File: src/rtl/util_gmii_crossover_pkg.sv
// Shared definitions for the GMII crossover: data width, per-direction FSM
// encoding, pipeline beat layout and legal parameter ranges.
package util_gmii_crossover_pkg;

    localparam int GMII_W      = 8;
    localparam int LATENCY_MIN = 1;
    localparam int LATENCY_MAX = 8;
    localparam int CNT_W_MIN   = 8;
    localparam int CNT_W_MAX   = 32;

    typedef enum logic [1:0] {
        XFER_IDLE = 2'd0,
        XFER_PASS = 2'd1,
        XFER_DROP = 2'd2
    } xfer_state_e;

    typedef struct packed {
        logic              dv;
        logic              er;
        logic [GMII_W-1:0] d;
    } gmii_beat_t;

endpackage

File: src/rtl/util_gmii_xfer.sv
// One crossover direction: frame-aware forward/drop FSM, fixed-depth output
// pipeline and saturating frame/drop/error counters.
module util_gmii_xfer
    import util_gmii_crossover_pkg::*;
#(
    parameter int LATENCY = 2,
    parameter int CNT_W   = 32
) (
    input  logic              clk,
    input  logic              rst_n,
    input  logic [GMII_W-1:0] txd,
    input  logic              tx_en,
    input  logic              tx_er,
    input  logic              en,
    input  logic              clear_counters,
    output logic [GMII_W-1:0] rxd,
    output logic              rx_dv,
    output logic              rx_er,
    output logic [CNT_W-1:0]  frames,
    output logic [CNT_W-1:0]  drops,
    output logic [CNT_W-1:0]  errors
);

    localparam logic [CNT_W-1:0] CNT_MAX = {CNT_W{1'b1}};
    localparam logic [CNT_W-1:0] CNT_ONE = {{(CNT_W-1){1'b0}}, 1'b1};

    xfer_state_e      state_q, state_d;
    logic             tx_en_prev_q, tx_en_prev_d;
    logic             armed_q, armed_d;
    logic             err_seen_q, err_seen_d;
    gmii_beat_t       pipe_q [LATENCY];
    gmii_beat_t       pipe_d [LATENCY];
    logic [CNT_W-1:0] frames_q, frames_d;
    logic [CNT_W-1:0] drops_q, drops_d;
    logic [CNT_W-1:0] errors_q, errors_d;

    logic frame_start;
    logic fwd;
    logic frame_done;
    logic drop_start;

    // armed_q stays low after reset until tx_en is seen low, so a frame
    // already in flight across reset is never taken as a new frame start.
    assign frame_start = tx_en && !tx_en_prev_q && armed_q;

    always_ff @(posedge clk or negedge rst_n) begin
        if (!rst_n) begin
            state_q <= XFER_IDLE;
        end else begin
            state_q <= state_d;
        end
    end

    always_comb begin
        state_d = state_q;
        case (state_q)
            XFER_IDLE: begin
                if (frame_start) begin
                    state_d = en ? XFER_PASS : XFER_DROP;
                end
            end
            XFER_PASS, XFER_DROP: begin
                if (!tx_en) begin
                    state_d = XFER_IDLE;
                end
            end
            default: state_d = XFER_IDLE;
        endcase
    end

    always_comb begin
        fwd        = 1'b0;
        frame_done = 1'b0;
        drop_start = 1'b0;
        case (state_q)
            XFER_IDLE: begin
                fwd        = frame_start && en;
                drop_start = frame_start && !en;
            end
            XFER_PASS: begin
                fwd        = tx_en;
                frame_done = !tx_en;
            end
            default: ;
        endcase
    end

    function automatic logic [CNT_W-1:0] cnt_next(
        input logic [CNT_W-1:0] cur,
        input logic             inc,
        input logic             clr
    );
        if (clr) begin
            return '0;
        end
        if (inc && (cur != CNT_MAX)) begin
            return cur + CNT_ONE;
        end
        return cur;
    endfunction

    always_comb begin
        tx_en_prev_d = tx_en;
        armed_d      = armed_q | !tx_en;

        err_seen_d = err_seen_q;
        if (state_q == XFER_IDLE) begin
            err_seen_d = fwd & tx_er;
        end else if (fwd) begin
            err_seen_d = err_seen_q | tx_er;
        end

        pipe_d[0] = '0;
        if (fwd) begin
            pipe_d[0].dv = 1'b1;
            pipe_d[0].er = tx_er;
            pipe_d[0].d  = txd;
        end
        for (int i = 1; i < LATENCY; i++) begin
            pipe_d[i] = pipe_q[i-1];
        end

        frames_d = cnt_next(frames_q, frame_done, clear_counters);
        errors_d = cnt_next(errors_q, frame_done && err_seen_q, clear_counters);
        drops_d  = cnt_next(drops_q, drop_start, clear_counters);
    end

    always_ff @(posedge clk or negedge rst_n) begin
        if (!rst_n) begin
            tx_en_prev_q <= 1'b0;
            armed_q      <= 1'b0;
            err_seen_q   <= 1'b0;
            for (int i = 0; i < LATENCY; i++) begin
                pipe_q[i] <= '0;
            end
            frames_q <= '0;
            drops_q  <= '0;
            errors_q <= '0;
        end else begin
            tx_en_prev_q <= tx_en_prev_d;
            armed_q      <= armed_d;
            err_seen_q   <= err_seen_d;
            for (int i = 0; i < LATENCY; i++) begin
                pipe_q[i] <= pipe_d[i];
            end
            frames_q <= frames_d;
            drops_q  <= drops_d;
            errors_q <= errors_d;
        end
    end

    assign rxd    = pipe_q[LATENCY-1].d;
    assign rx_dv  = pipe_q[LATENCY-1].dv;
    assign rx_er  = pipe_q[LATENCY-1].er;
    assign frames = frames_q;
    assign drops  = drops_q;
    assign errors = errors_q;

endmodule

File: src/rtl/util_gmii_crossover.sv
// GMII MAC-to-MAC crossover: A transmit feeds B receive and vice versa, each
// through an independent util_gmii_xfer, behind a shared reset synchroniser.
module util_gmii_crossover
    import util_gmii_crossover_pkg::*;
#(
    parameter int LATENCY = 2,
    parameter int CNT_W   = 32
) (
    input  logic              clk,
    input  logic              rst_n,
    input  logic [GMII_W-1:0] s_gmii_a_txd,
    input  logic              s_gmii_a_tx_en,
    input  logic              s_gmii_a_tx_er,
    output logic [GMII_W-1:0] s_gmii_a_rxd,
    output logic              s_gmii_a_rx_dv,
    output logic              s_gmii_a_rx_er,
    input  logic [GMII_W-1:0] s_gmii_b_txd,
    input  logic              s_gmii_b_tx_en,
    input  logic              s_gmii_b_tx_er,
    output logic [GMII_W-1:0] s_gmii_b_rxd,
    output logic              s_gmii_b_rx_dv,
    output logic              s_gmii_b_rx_er,
    input  logic              ab_en,
    input  logic              ba_en,
    input  logic              clear_counters,
    output logic [CNT_W-1:0]  ab_frames,
    output logic [CNT_W-1:0]  ab_drops,
    output logic [CNT_W-1:0]  ab_errors,
    output logic [CNT_W-1:0]  ba_frames,
    output logic [CNT_W-1:0]  ba_drops,
    output logic [CNT_W-1:0]  ba_errors
);

    logic [1:0] rst_sync_q, rst_sync_d;
    logic       rst_n_sync;

    // Assertion propagates asynchronously; release takes two clock edges.
    always_comb begin
        rst_sync_d = {rst_sync_q[0], 1'b1};
    end

    always_ff @(posedge clk or negedge rst_n) begin
        if (!rst_n) begin
            rst_sync_q <= 2'b00;
        end else begin
            rst_sync_q <= rst_sync_d;
        end
    end

    assign rst_n_sync = rst_sync_q[1];

    util_gmii_xfer #(
        .LATENCY (LATENCY),
        .CNT_W   (CNT_W)
    ) u_xfer_ab (
        .clk            (clk),
        .rst_n          (rst_n_sync),
        .txd            (s_gmii_a_txd),
        .tx_en          (s_gmii_a_tx_en),
        .tx_er          (s_gmii_a_tx_er),
        .en             (ab_en),
        .clear_counters (clear_counters),
        .rxd            (s_gmii_b_rxd),
        .rx_dv          (s_gmii_b_rx_dv),
        .rx_er          (s_gmii_b_rx_er),
        .frames         (ab_frames),
        .drops          (ab_drops),
        .errors         (ab_errors)
    );

    util_gmii_xfer #(
        .LATENCY (LATENCY),
        .CNT_W   (CNT_W)
    ) u_xfer_ba (
        .clk            (clk),
        .rst_n          (rst_n_sync),
        .txd            (s_gmii_b_txd),
        .tx_en          (s_gmii_b_tx_en),
        .tx_er          (s_gmii_b_tx_er),
        .en             (ba_en),
        .clear_counters (clear_counters),
        .rxd            (s_gmii_a_rxd),
        .rx_dv          (s_gmii_a_rx_dv),
        .rx_er          (s_gmii_a_rx_er),
        .frames         (ba_frames),
        .drops          (ba_drops),
        .errors         (ba_errors)
    );

endmodule

File: config.mk
export PLATFORM = ihp-sg13g2
export DESIGN_NAME = util_gmii_crossover
export DESIGN_NICKNAME = d
export VERILOG_FILES = /design/src/rtl/util_gmii_crossover_pkg.sv /design/src/rtl/util_gmii_xfer.sv /design/src/rtl/util_gmii_crossover.sv
export SDC_FILE = /design/constraint.sdc
export NUM_CORES = 1
export LEC_CHECK = 0
export BUFFER_PORTS_ARGS = -buffer_cell sg13g2_buf_1
export CAP_MARGIN = 30
export CORE_MARGIN = 20
export CORE_UTILIZATION = 60
export CTS_CLUSTER_DIAMETER = 200
export CTS_CLUSTER_SIZE = 4
export DETAILED_ROUTE_END_ITERATION = 16
export GPL_TIMING_DRIVEN = 0
export PLACE_DENSITY = 0.86
export SYNTH_ARGS = -nofsm -noshare
export SYNTH_HDL_FRONTEND = slang
export SYNTH_SLANG_ARGS = --single-unit
File: constraint.sdc
create_clock -name clk -period 10.1 [get_ports clk]
set_input_delay 1.01 -clock clk [delete_from_list [all_inputs] [get_ports clk]]
set_output_delay 1.01 -clock clk [all_outputs]
set_load 0.01 [all_outputs]
==> results.cfg, run 1 <==
[timing]
finClkSkew_ns = 0.00679
post-route-period-util_pct = 23.7
fanout_violations = 1
post-route-min-period_ns = 2.40
max_freq_ghz = 0.417
relSlewSlack_pct = 82.1
finalMaxSlewViolations = 0
fin_setup_tns_ns = 0
worst_pin_slew_ns = 0.448
rsz0062_at_grt = false
setup_viol = 0
hold_viol_final = 0

[layout]
finish.utilization_pct = 77.8
fin_area_mm2 = 0.0296
drive_gt1_share_pct = 7.62
diodes = 0
synthToLayoutAreaGrowth_pct = 25.9
fin_nets = 1849

[floorplanning]
initial_core_util_pct = 61.8
nWellTaps = 0
die-area_mm2 = 0.0566
io_pins = 237
rows = 51
fp.dieW_um = 238
coreArea_mm2 = 0.0380
die_y_um = 238

[routing]
wl_metal2_mm = 30.0
ant_nets = 0
drc = 0
route.top_layer_used = Metal5
first_pass_iters = 5
wl_per_cell_um = 31.1
detail_route.iter0.violations = 972
routed_wl_mm = 56.7
dr_total_vias = 12300
drt-vias-per-instance = 6.72
dr_wl_metal3_mm = 23.3
dr_wl_metal4_mm = 3.37

[synthesis]
synth_area_leaders = dfrbpq_1 51%, mux2_1 6.4%, nor2_1 4.2%
synth_most_common_cell = dfrbpq_1
synth_top_flop_cell = dfrbpq_1
synth_top_area_share_pct = 50.9
synthMuxAreaShare_pct = 6.41
synth_cells = 1410
ys_warn_count = 1
synth_comb_area_leader = simple AND/OR/NAND/NOR gates
synth-compound-area-share_pct = 7.61
syn_nets = 1435
yosys.area.top_type = dfrbpq_1
seq_area_frac_synth_pct = 50.9
synth_cell_types = 33
synthSimpleGateAreaFrac_pct = 28.6
post_synth.cell_area_avg_um2 = 16.7
netlist_area_mm2 = 0.0235
synthXorXnorAreaFrac_pct = 0.618
yosys-top-cells-count = 244 x dfrbpq_1, 135 x nor2_1, 102 x a21oi_1, 86 x o21ai_1, 83 x mux2_1
synth-seq-cells = 244

[global_routing]
grt_max_degree = 17
antenna_found_initial = 0
first_global_vias = 12000
grt_first_pass_wirelength_mm = 87.4
grt-ovfl-total = 0
grt_usage_pct = 13.0

[placed_design]
globalplace.congestion = 0.579
io_buffers = 235
hpwl_mm = 42.6
dpl-instance-area_mm2 = 0.0259

[outcome]
violations = fanout limit
status = finished with violations

[clock_tree]
htreeDepth = 4
clock-sinks = 244
post-cts-setup-buffers = 0
root_buffer = buf_8
cts_resized = 0
tritoncts = done
path_clk_slew_ns = 0.02
cts-buffers-inserted = 78
clk_latency_ns = 0.39
clk_path_buf_depth = 3
ctsHoldBuffers = 0

[power]
cellPowerDensity_mw_per_mm2 = 99.5
peakVddDrop_mv = 2.31
p_leak_nw = 760

[critical_path]
arrival_ns = 2.66
end_kind = flip-flop
worstSetupPathType = input pin to flip-flop
crit_fanout = 8
critPathRequiredTime_ns = 10.36
start_kind = input pin

[min_path]
hold_path_class = flip-flop to flip-flop

[run]
cap_viol_max_count = 0
stage by stage:
stage                     setup WS, ns  total power, mW  hold slack, ns  instances
after floorplan                   5.66             1.38           0.184       1410
after global placement            4.11             1.41           0.184       1645
after detailed placement          7.28             1.40           0.184       1744
after CTS                         7.69             2.95           0.182       1825
after global routing              7.56             3.00           0.183       1825
final                             7.70             2.94           0.188       1825
cell families (layout without fill, tap and decap cells):
logic type / count (synthesis) / after routing
DFF: 244 / 244
muxes: 83 / 83
AOI/OAI and AO/OA: 194 / 194
and+or+nand+nor: 696 / 696
xor gates and xnor gates: 10 / 10
other: 1 / 1
buffers and inverters: 182 / 597
power breakdown:
group	internal, mW	switching (mW)
combinational	0.0167	0.0456
sequential	1.32	0.00294
clock	1.15	0.403
critical path, stage by stage:
cell,delay (ns)
buf_1,0.07
buf_1,0.19
buf_1,0.15
buf_1,0.18
buf_1,0.19
buf_1,0.32
buf_1,0.22
buf_1,0.25
nor2_1,0.09
metal layers:
layer   track usage (%)  vias up
Metal1                -     5971
Metal2             34.3     5740
Metal3             18.9      548
Metal4            0.663       10
Metal5                0        -
final cells by class:
type	count	area [µm²]
tie	1	7.26
inverter	69	376
timing repair buffer	334	2420
buffer	113	998
sequential	244	12000
fill	1474	8460
clock buffer	81	3650
multi-input combinational	983	10200
layout by cell type (no fill, tap or decap), drive strengths merged, types with 6 or more instances in the layout:
master  count
nor3       71
xnor2       6
a21oi     102
nand2      73
and2       42
nor2      136
nand2b     10
nand3      62
nand4      53
or3        60
and3       19
o21ai      86
mux2       83
inv        69
and4       24
nor2b      69
dfrbpq    244
nor4       50
or4        13
buf       528
or2         6
nand3b      8
worst paths after layout:
| path | depth (start not counted) | start | slack, ns | endpoint |
|---|---|---|---|---|
| worst max-delay path | 9 | clear_counters | 7.70 | u_xfer_ab.drops[17] |
| worst min-delay path | 0 | u_xfer_ab.pipe_d[8] | 0.19 | u_xfer_ab.rx_er |
| worst max register to register | 8 | u_xfer_ab.errors[16] | 8.28 | u_xfer_ab.errors[9] |
| worst min register to register | 0 | u_xfer_ab.pipe_d[8] | 0.19 | u_xfer_ab.rx_er |
| max in group asynchronous | 5 | rst_sync_q[1] | 8.68 | u_xfer_ab.drops[22] |
| min in group asynchronous | 2 | rst_sync_q[1] | 0.60 | u_xfer_ab.frames[7] |
registers in the layout, indices dropped and copies added, names as in the netlist, 2 cells and up:
name	count
u_xfer_ba.pipe_d	10
u_xfer_ab.errors	32
u_xfer_ba.state_q	2
u_xfer_ab.state_q	2
u_xfer_ba.drops	32
u_xfer_ba.frames	32
rst_sync_q	2
u_xfer_ab.rxd	8
u_xfer_ba.rxd	8
u_xfer_ba.errors	32
u_xfer_ab.drops	32
u_xfer_ab.frames	32
u_xfer_ab.pipe_d	10
No activity file was read; power rests on OpenSTA's default activity.
==> inputs of run 2 (changes only) <==
--- a/config.mk
+++ b/config.mk
@@ -8,12 +8,12 @@
 export BUFFER_PORTS_ARGS = -buffer_cell sg13g2_buf_1
 export CAP_MARGIN = 30
 export CORE_MARGIN = 20
-export CORE_UTILIZATION = 60
+export CORE_UTILIZATION = 57
 export CTS_CLUSTER_DIAMETER = 200
 export CTS_CLUSTER_SIZE = 4
 export DETAILED_ROUTE_END_ITERATION = 16
 export GPL_TIMING_DRIVEN = 0
-export PLACE_DENSITY = 0.86
+export PLACE_DENSITY = 0.82
 export SYNTH_ARGS = -nofsm -noshare
 export SYNTH_HDL_FRONTEND = slang
 export SYNTH_SLANG_ARGS = --single-unit
==> constraint.sdc (replaced) <==
create_clock -name clk -period 2.4 [get_ports clk]
set_input_delay 0.24 -clock clk [delete_from_list [all_inputs] [get_ports clk]]
set_output_delay 0.24 -clock clk [all_outputs]
set_load 0.01 [all_outputs]
==> run 2 against run 1 <==
The flow still finishes with violations (fanout limit). Wire length rose by 3.5%. Clock skew rose by 0.015 ns. Sequential share of layout area fell by 0.42 points. Core utilization fell by 4.1 points. Register-to-register slack got worse by 7.9 ns. Sequential power rose to 4.2 times the previous value. Worst setup slack got worse by 7.5 ns.
==> results.cfg, run 2 (synthesized netlist as in run 1, its figures left out) <==
[timing]
finClkSkew_ns = 0.0216
post-route-period-util_pct = 89.8
setup_viol = 0
fanout_violations = 1
finalMaxSlewViolations = 0
rsz0062_at_grt = false
max_freq_ghz = 0.464
worst_pin_slew_ns = 0.419
post-route-min-period_ns = 2.15
hold_viol_final = 0
whs_ns = 0.0309
relSlewSlack_pct = 83.3
finalWorstSetupSlack_ns = 0.245

[clock_tree]
cts_resized = 0
clk_latency_ns = 0.40
clock-sinks = 244
root_buffer = buf_8
ctsHoldBuffers = 18
tritoncts = done
cts-buffers-inserted = 78
htreeDepth = 4
post-cts-setup-buffers = 0
clk_path_buf_depth = 3
path_clk_slew_ns = 0.02

[critical_path]
cp_top_family = buffers and inverters
worst_path_largest_cell_delay_ns = 0.38
start_kind = input pin
worstSetupPathType = input pin to flip-flop
end_kind = flip-flop
slowest_stage = nor4_1
critPathRequiredTime_ns = 2.67
worst-path-stages = 12
crit_fanout = 8
timing.rr.start = u_xfer_ab.state_q[1]
cp_cell_sequence = dlygate4sd3_1 > buf_1 > buf_2 > nand2b_1 > nor4_1 > buf_2 > buf_1 > nand2_1 > buf_2 > buf_1 > nor3_1 > mux2_1
arrival_ns = 2.42
worst-path-buf-inv = 7
worstSetupStartpoint = s_gmii_a_tx_en
r2r_cells = 10

[layout]
drive_gt1_share_pct = 7.58
diodes = 0
layout_common_cells = 402 x buf_1, 243 x dfrbpq_1, 135 x nor2_1, 102 x a21oi_1, 86 x o21ai_1
final_cells = 1846
fin_nets = 1867
synthToLayoutAreaGrowth_pct = 27.2
mostFrequentLayoutCell = buf_1

[placed_design]
dp_cells = 1744
dp_slack_ns = 0.342
hpwl_mm = 42.2
globalplace.congestion = 0.543
io_buffers = 235

[routing]
dr_total_vias = 12500
detail_route.iter0.violations = 1041
drt-vias-per-instance = 6.77
ant_nets = 0
first_pass_iters = 5
wl_per_cell_um = 31.8
routed_wl_mm = 58.7
drc = 0

[global_routing]
first_global_vias = 11900
grt_usage_pct = 12.9
grt-ovfl-total = 0
antenna_found_initial = 0
grt_first_pass_wirelength_mm = 88.2
grt_max_degree = 17

[power]
peakVddDrop_mv = 10.3
cellPowerDensity_mw_per_mm2 = 418
power_mw = 12.5
p_leak_nw = 903

[outcome]
violations = fanout limit
status = finished with violations

[run]
cap_viol_max_count = 0

[min_path]
hold_path_class = input pin to flip-flop
hold_depth = 1
worstHoldStart = s_gmii_b_tx_en

[floorplanning]
io_pins = 237
fp.dieW_um = 243
coreArea_mm2 = 0.0406
rows = 53
nWellTaps = 0
initial_core_util_pct = 57.9
die_y_um = 243
die-area_mm2 = 0.0591
[run 2: cell type report]
cell class	instances	area, µm²
flip-flops and latches	244	12000
repair buffers	352	2720
inverters	69	376
fillers	1669	10700
tie cells	1	7.26
plain buffers	113	998
clock buffers	84	3670
multi-input cells	983	10200
[run 2: path summary, 6_finish.rpt]
check,endpoint,slack [ns]
max,u_xfer_ab.drops[9],0.25
min,u_xfer_ba.tx_en_prev_q,0.03
max reg2reg,u_xfer_ab.drops[9],0.40
min reg2reg,u_xfer_ab.rxd[3],0.19
max in group asynchronous,u_xfer_ab.rxd[4],0.63
min in group asynchronous,rst_sync_q[1],0.05
[run 2: through the flow]
stage               utilization (%)  setup TNS [ns]  cell area (µm²)
global route                   73.7               0            29900
floorplan                         -          -10.14            23500
CTS                            73.7               0            29900
detailed placement             63.9               0            25900
global placement               62.1         -192.96            25200
finish                         73.7               0            29900
[run 2: report_power, final]
group / switching (mW) / internal (mW) / total, mW
combinational: 0.203 / 0.0860 / 0.289
clock: 1.75 / 4.87 / 6.62
sequential: 0.0143 / 5.56 / 5.58
[run 2: layer usage]
layer	wire, µm	track usage (%)
Metal2	30200	33.5
Metal3	25100	19.0
Metal4	3240	0.614
Metal5	71	0
==> inputs of run 3 (changes only) <==
--- a/config.mk
+++ b/config.mk
@@ -7,13 +7,15 @@
 export LEC_CHECK = 0
 export BUFFER_PORTS_ARGS = -buffer_cell sg13g2_buf_1
 export CAP_MARGIN = 30
+export CELL_PAD_IN_SITES_DETAIL_PLACEMENT = 1
+export CELL_PAD_IN_SITES_GLOBAL_PLACEMENT = 1
 export CORE_MARGIN = 20
-export CORE_UTILIZATION = 57
+export CORE_UTILIZATION = 44
 export CTS_CLUSTER_DIAMETER = 200
 export CTS_CLUSTER_SIZE = 4
 export DETAILED_ROUTE_END_ITERATION = 16
 export GPL_TIMING_DRIVEN = 0
-export PLACE_DENSITY = 0.82
+export PLACE_DENSITY_LB_ADDON = 0.1
 export SYNTH_ARGS = -nofsm -noshare
 export SYNTH_HDL_FRONTEND = slang
 export SYNTH_SLANG_ARGS = --single-unit
==> run 3 against run 2 <==
The run still ends with fanout limit unresolved. Die area increased by 24%. Total power up 0.34%. Register-to-register slack is essentially flat. Wire length rose by 7.0%. Sequential share of layout area is essentially flat. Global-route usage is 1.8 points lower. First-iteration DRC count is 47% lower. Critical path type unchanged. Largest power group unchanged. Highest routed layer is now Metal4.
==> results.cfg, run 3 (synthesized netlist as in run 1, its figures left out) <==
[floorplanning]
fp.dieW_um = 271
die-area_mm2 = 0.0735
io_pins = 237
nWellTaps = 0
rows = 60
initial_core_util_pct = 44.9
die_y_um = 271
coreArea_mm2 = 0.0524

[timing]
relSlewSlack_pct = 82.7
worst_pin_slew_ns = 0.434
max_freq_ghz = 0.464
rsz0062_at_grt = false
hold_viol_final = 0
finClkSkew_ns = 0.0152
post-route-period-util_pct = 89.9
fanout_violations = 1
finalMaxSlewViolations = 0
setup_viol = 0
post-route-min-period_ns = 2.16

[layout]
synthToLayoutAreaGrowth_pct = 27.2
finish.utilization_pct = 57.1
seq_area_mm2 = 0.0120
n_fill_cell = 3405
layout_common_cells = 403 x buf_1, 243 x dfrbpq_1, 135 x nor2_1, 102 x a21oi_1, 86 x o21ai_1
diodes = 0
drive_gt1_share_pct = 7.58
fin_nets = 1868
fin_area_mm2 = 0.0299
multiInputGateArea_mm2 = 0.0102
mostFrequentLayoutCell = buf_1

[run]
cap_viol_max_count = 0

[clock_tree]
cts-buffers-inserted = 78
clk_latency_ns = 0.39
root_buffer = buf_8
post-cts-setup-buffers = 0
path_clk_slew_ns = 0.02
htreeDepth = 4
tritoncts = done
clk_path_buf_depth = 3
clock-sinks = 244

[critical_path]
start_kind = input pin
r2r_cells = 10
worstSetupPathType = input pin to flip-flop
arrival_ns = 2.42
cp_top_family = buffers and inverters
critPathRequiredTime_ns = 2.66
worst-path-buf-inv = 7
worst-path-stages = 12
slowest_stage = dlygate4sd3_1
crit_fanout = 8
worst_path_largest_cell_delay_ns = 0.36
end_kind = flip-flop
cp_cell_sequence = dlygate4sd3_1 > buf_1 > buf_2 > nand2b_1 > nor4_1 > buf_2 > buf_1 > nand2_1 > buf_2 > buf_1 > nor3_1 > mux2_1

[routing]
first_pass_iters = 4
ant_nets = 0
dr_total_vias = 11900
drt-vias-per-instance = 6.42
routed_wl_mm = 62.8
detail_route.iter0.violations = 548
wl_per_cell_um = 34.0
drc = 0

[power]
peakVddDrop_mv = 12.1
p_comb_share_pct = 2.3
p_leak_nw = 1420
switching_power_mw = 2.01
p_seq_share_pct = 44.5
p_int_mw = 10.5
cellPowerDensity_mw_per_mm2 = 419
switching_share_pct = 16.1
pwr-share-clk_pct = 53.2

[global_routing]
antenna_found_initial = 0
grt_max_degree = 17
grt_first_pass_wirelength_mm = 94.1
grt-ovfl-total = 0
first_global_vias = 12400
grt_usage_pct = 11.1

[min_path]
hold_depth = 1
hold_path_class = input pin to flip-flop

[placed_design]
globalplace.congestion = 0.516
io_buffers = 235
dpl-instance-area_mm2 = 0.0259
hpwl_mm = 47.1

[outcome]
violations = fanout limit
status = finished with violations
[run 3: cell type report]
class,instances,share of cell area [%]
clock buffers,84,12.3
inverters,69,1.26
flip-flops and latches,244,40.0
plain buffers,113,3.34
tie cells,1,0.0243
repair buffers,353,9.12
multi-input cells,983,34.0
[run 3: power groups by stage]
| stage | logic [mW] | clock network (mW) | registers [mW] |
|---|---|---|---|
| after floorplan | 0.0949 | 0 | 5.68 |
| after global placement | 0.177 | 0 | 5.71 |
| after detailed placement | 0.274 | 0 | 5.61 |
| after CTS | 0.296 | 6.67 | 5.58 |
| after global routing | 0.324 | 6.89 | 5.58 |
| final | 0.291 | 6.66 | 5.58 |
[run 3: path summary, 6_finish.rpt]
| check | slack, ns | to | startpoint |
|---|---|---|---|
| min in group asynchronous | 0.05 | rst_sync_q[1] | rst_n |
| worst min register to register | 0.19 | u_xfer_ab.rx_er | u_xfer_ab.pipe_d[8] |
| worst max-delay path | 0.24 | u_xfer_ab.drops[6] | s_gmii_a_tx_en |
| worst min-delay path | 0.04 | u_xfer_ba.tx_en_prev_q | s_gmii_b_tx_en |
| max in group asynchronous | 0.89 | u_xfer_ab.state_q[1] | rst_sync_q[1] |
| worst max register to register | 0.41 | u_xfer_ab.drops[6] | u_xfer_ab.state_q[1] |
[run 3: metal layers]
metal	wire length, µm	vias to the layer above	track usage [%]
Metal1	-	6029	-
Metal2	34300	5640	28.1
Metal3	27100	184	17.0
Metal4	1370	0	0.306
Metal5	0	-	0
[run 3: repair_timing]
item,in CTS,in global routing
gates resized for setup,0,0
endpoints found under the hold margin,18,0
hold buffers,18,0
[run 3: worst register-to-register path, stage delays in order (launching register included)]
cell	delay (ns)
dfrbpq_1	0.16
buf_2	0.09
nand2b_1	0.14
nor4_1	0.36
buf_2	0.19
buf_1	0.19
nand2_1	0.11
buf_2	0.11
buf_1	0.17
nor3_1	0.16
mux2_1	0.19
[run 3: through the flow]
stage | TNS (ns) | cells | setup WS [ns] | hold WS (ns) | power [mW]
6_report | 0 | 1847 | 0.243 | 0.0357 | 12.5
3_3_place_gp | -229.88 | 1645 | -1.04 | 0.184 | 5.88
2_1_floorplan | -10.14 | 1410 | -0.0419 | 0.184 | 5.77
4_1_cts | 0 | 1847 | 0.260 | 0.0243 | 12.5
5_1_grt | 0 | 1847 | 0.150 | 0.0150 | 12.8
3_5_place_dp | 0 | 1745 | 0.274 | 0.185 | 5.89
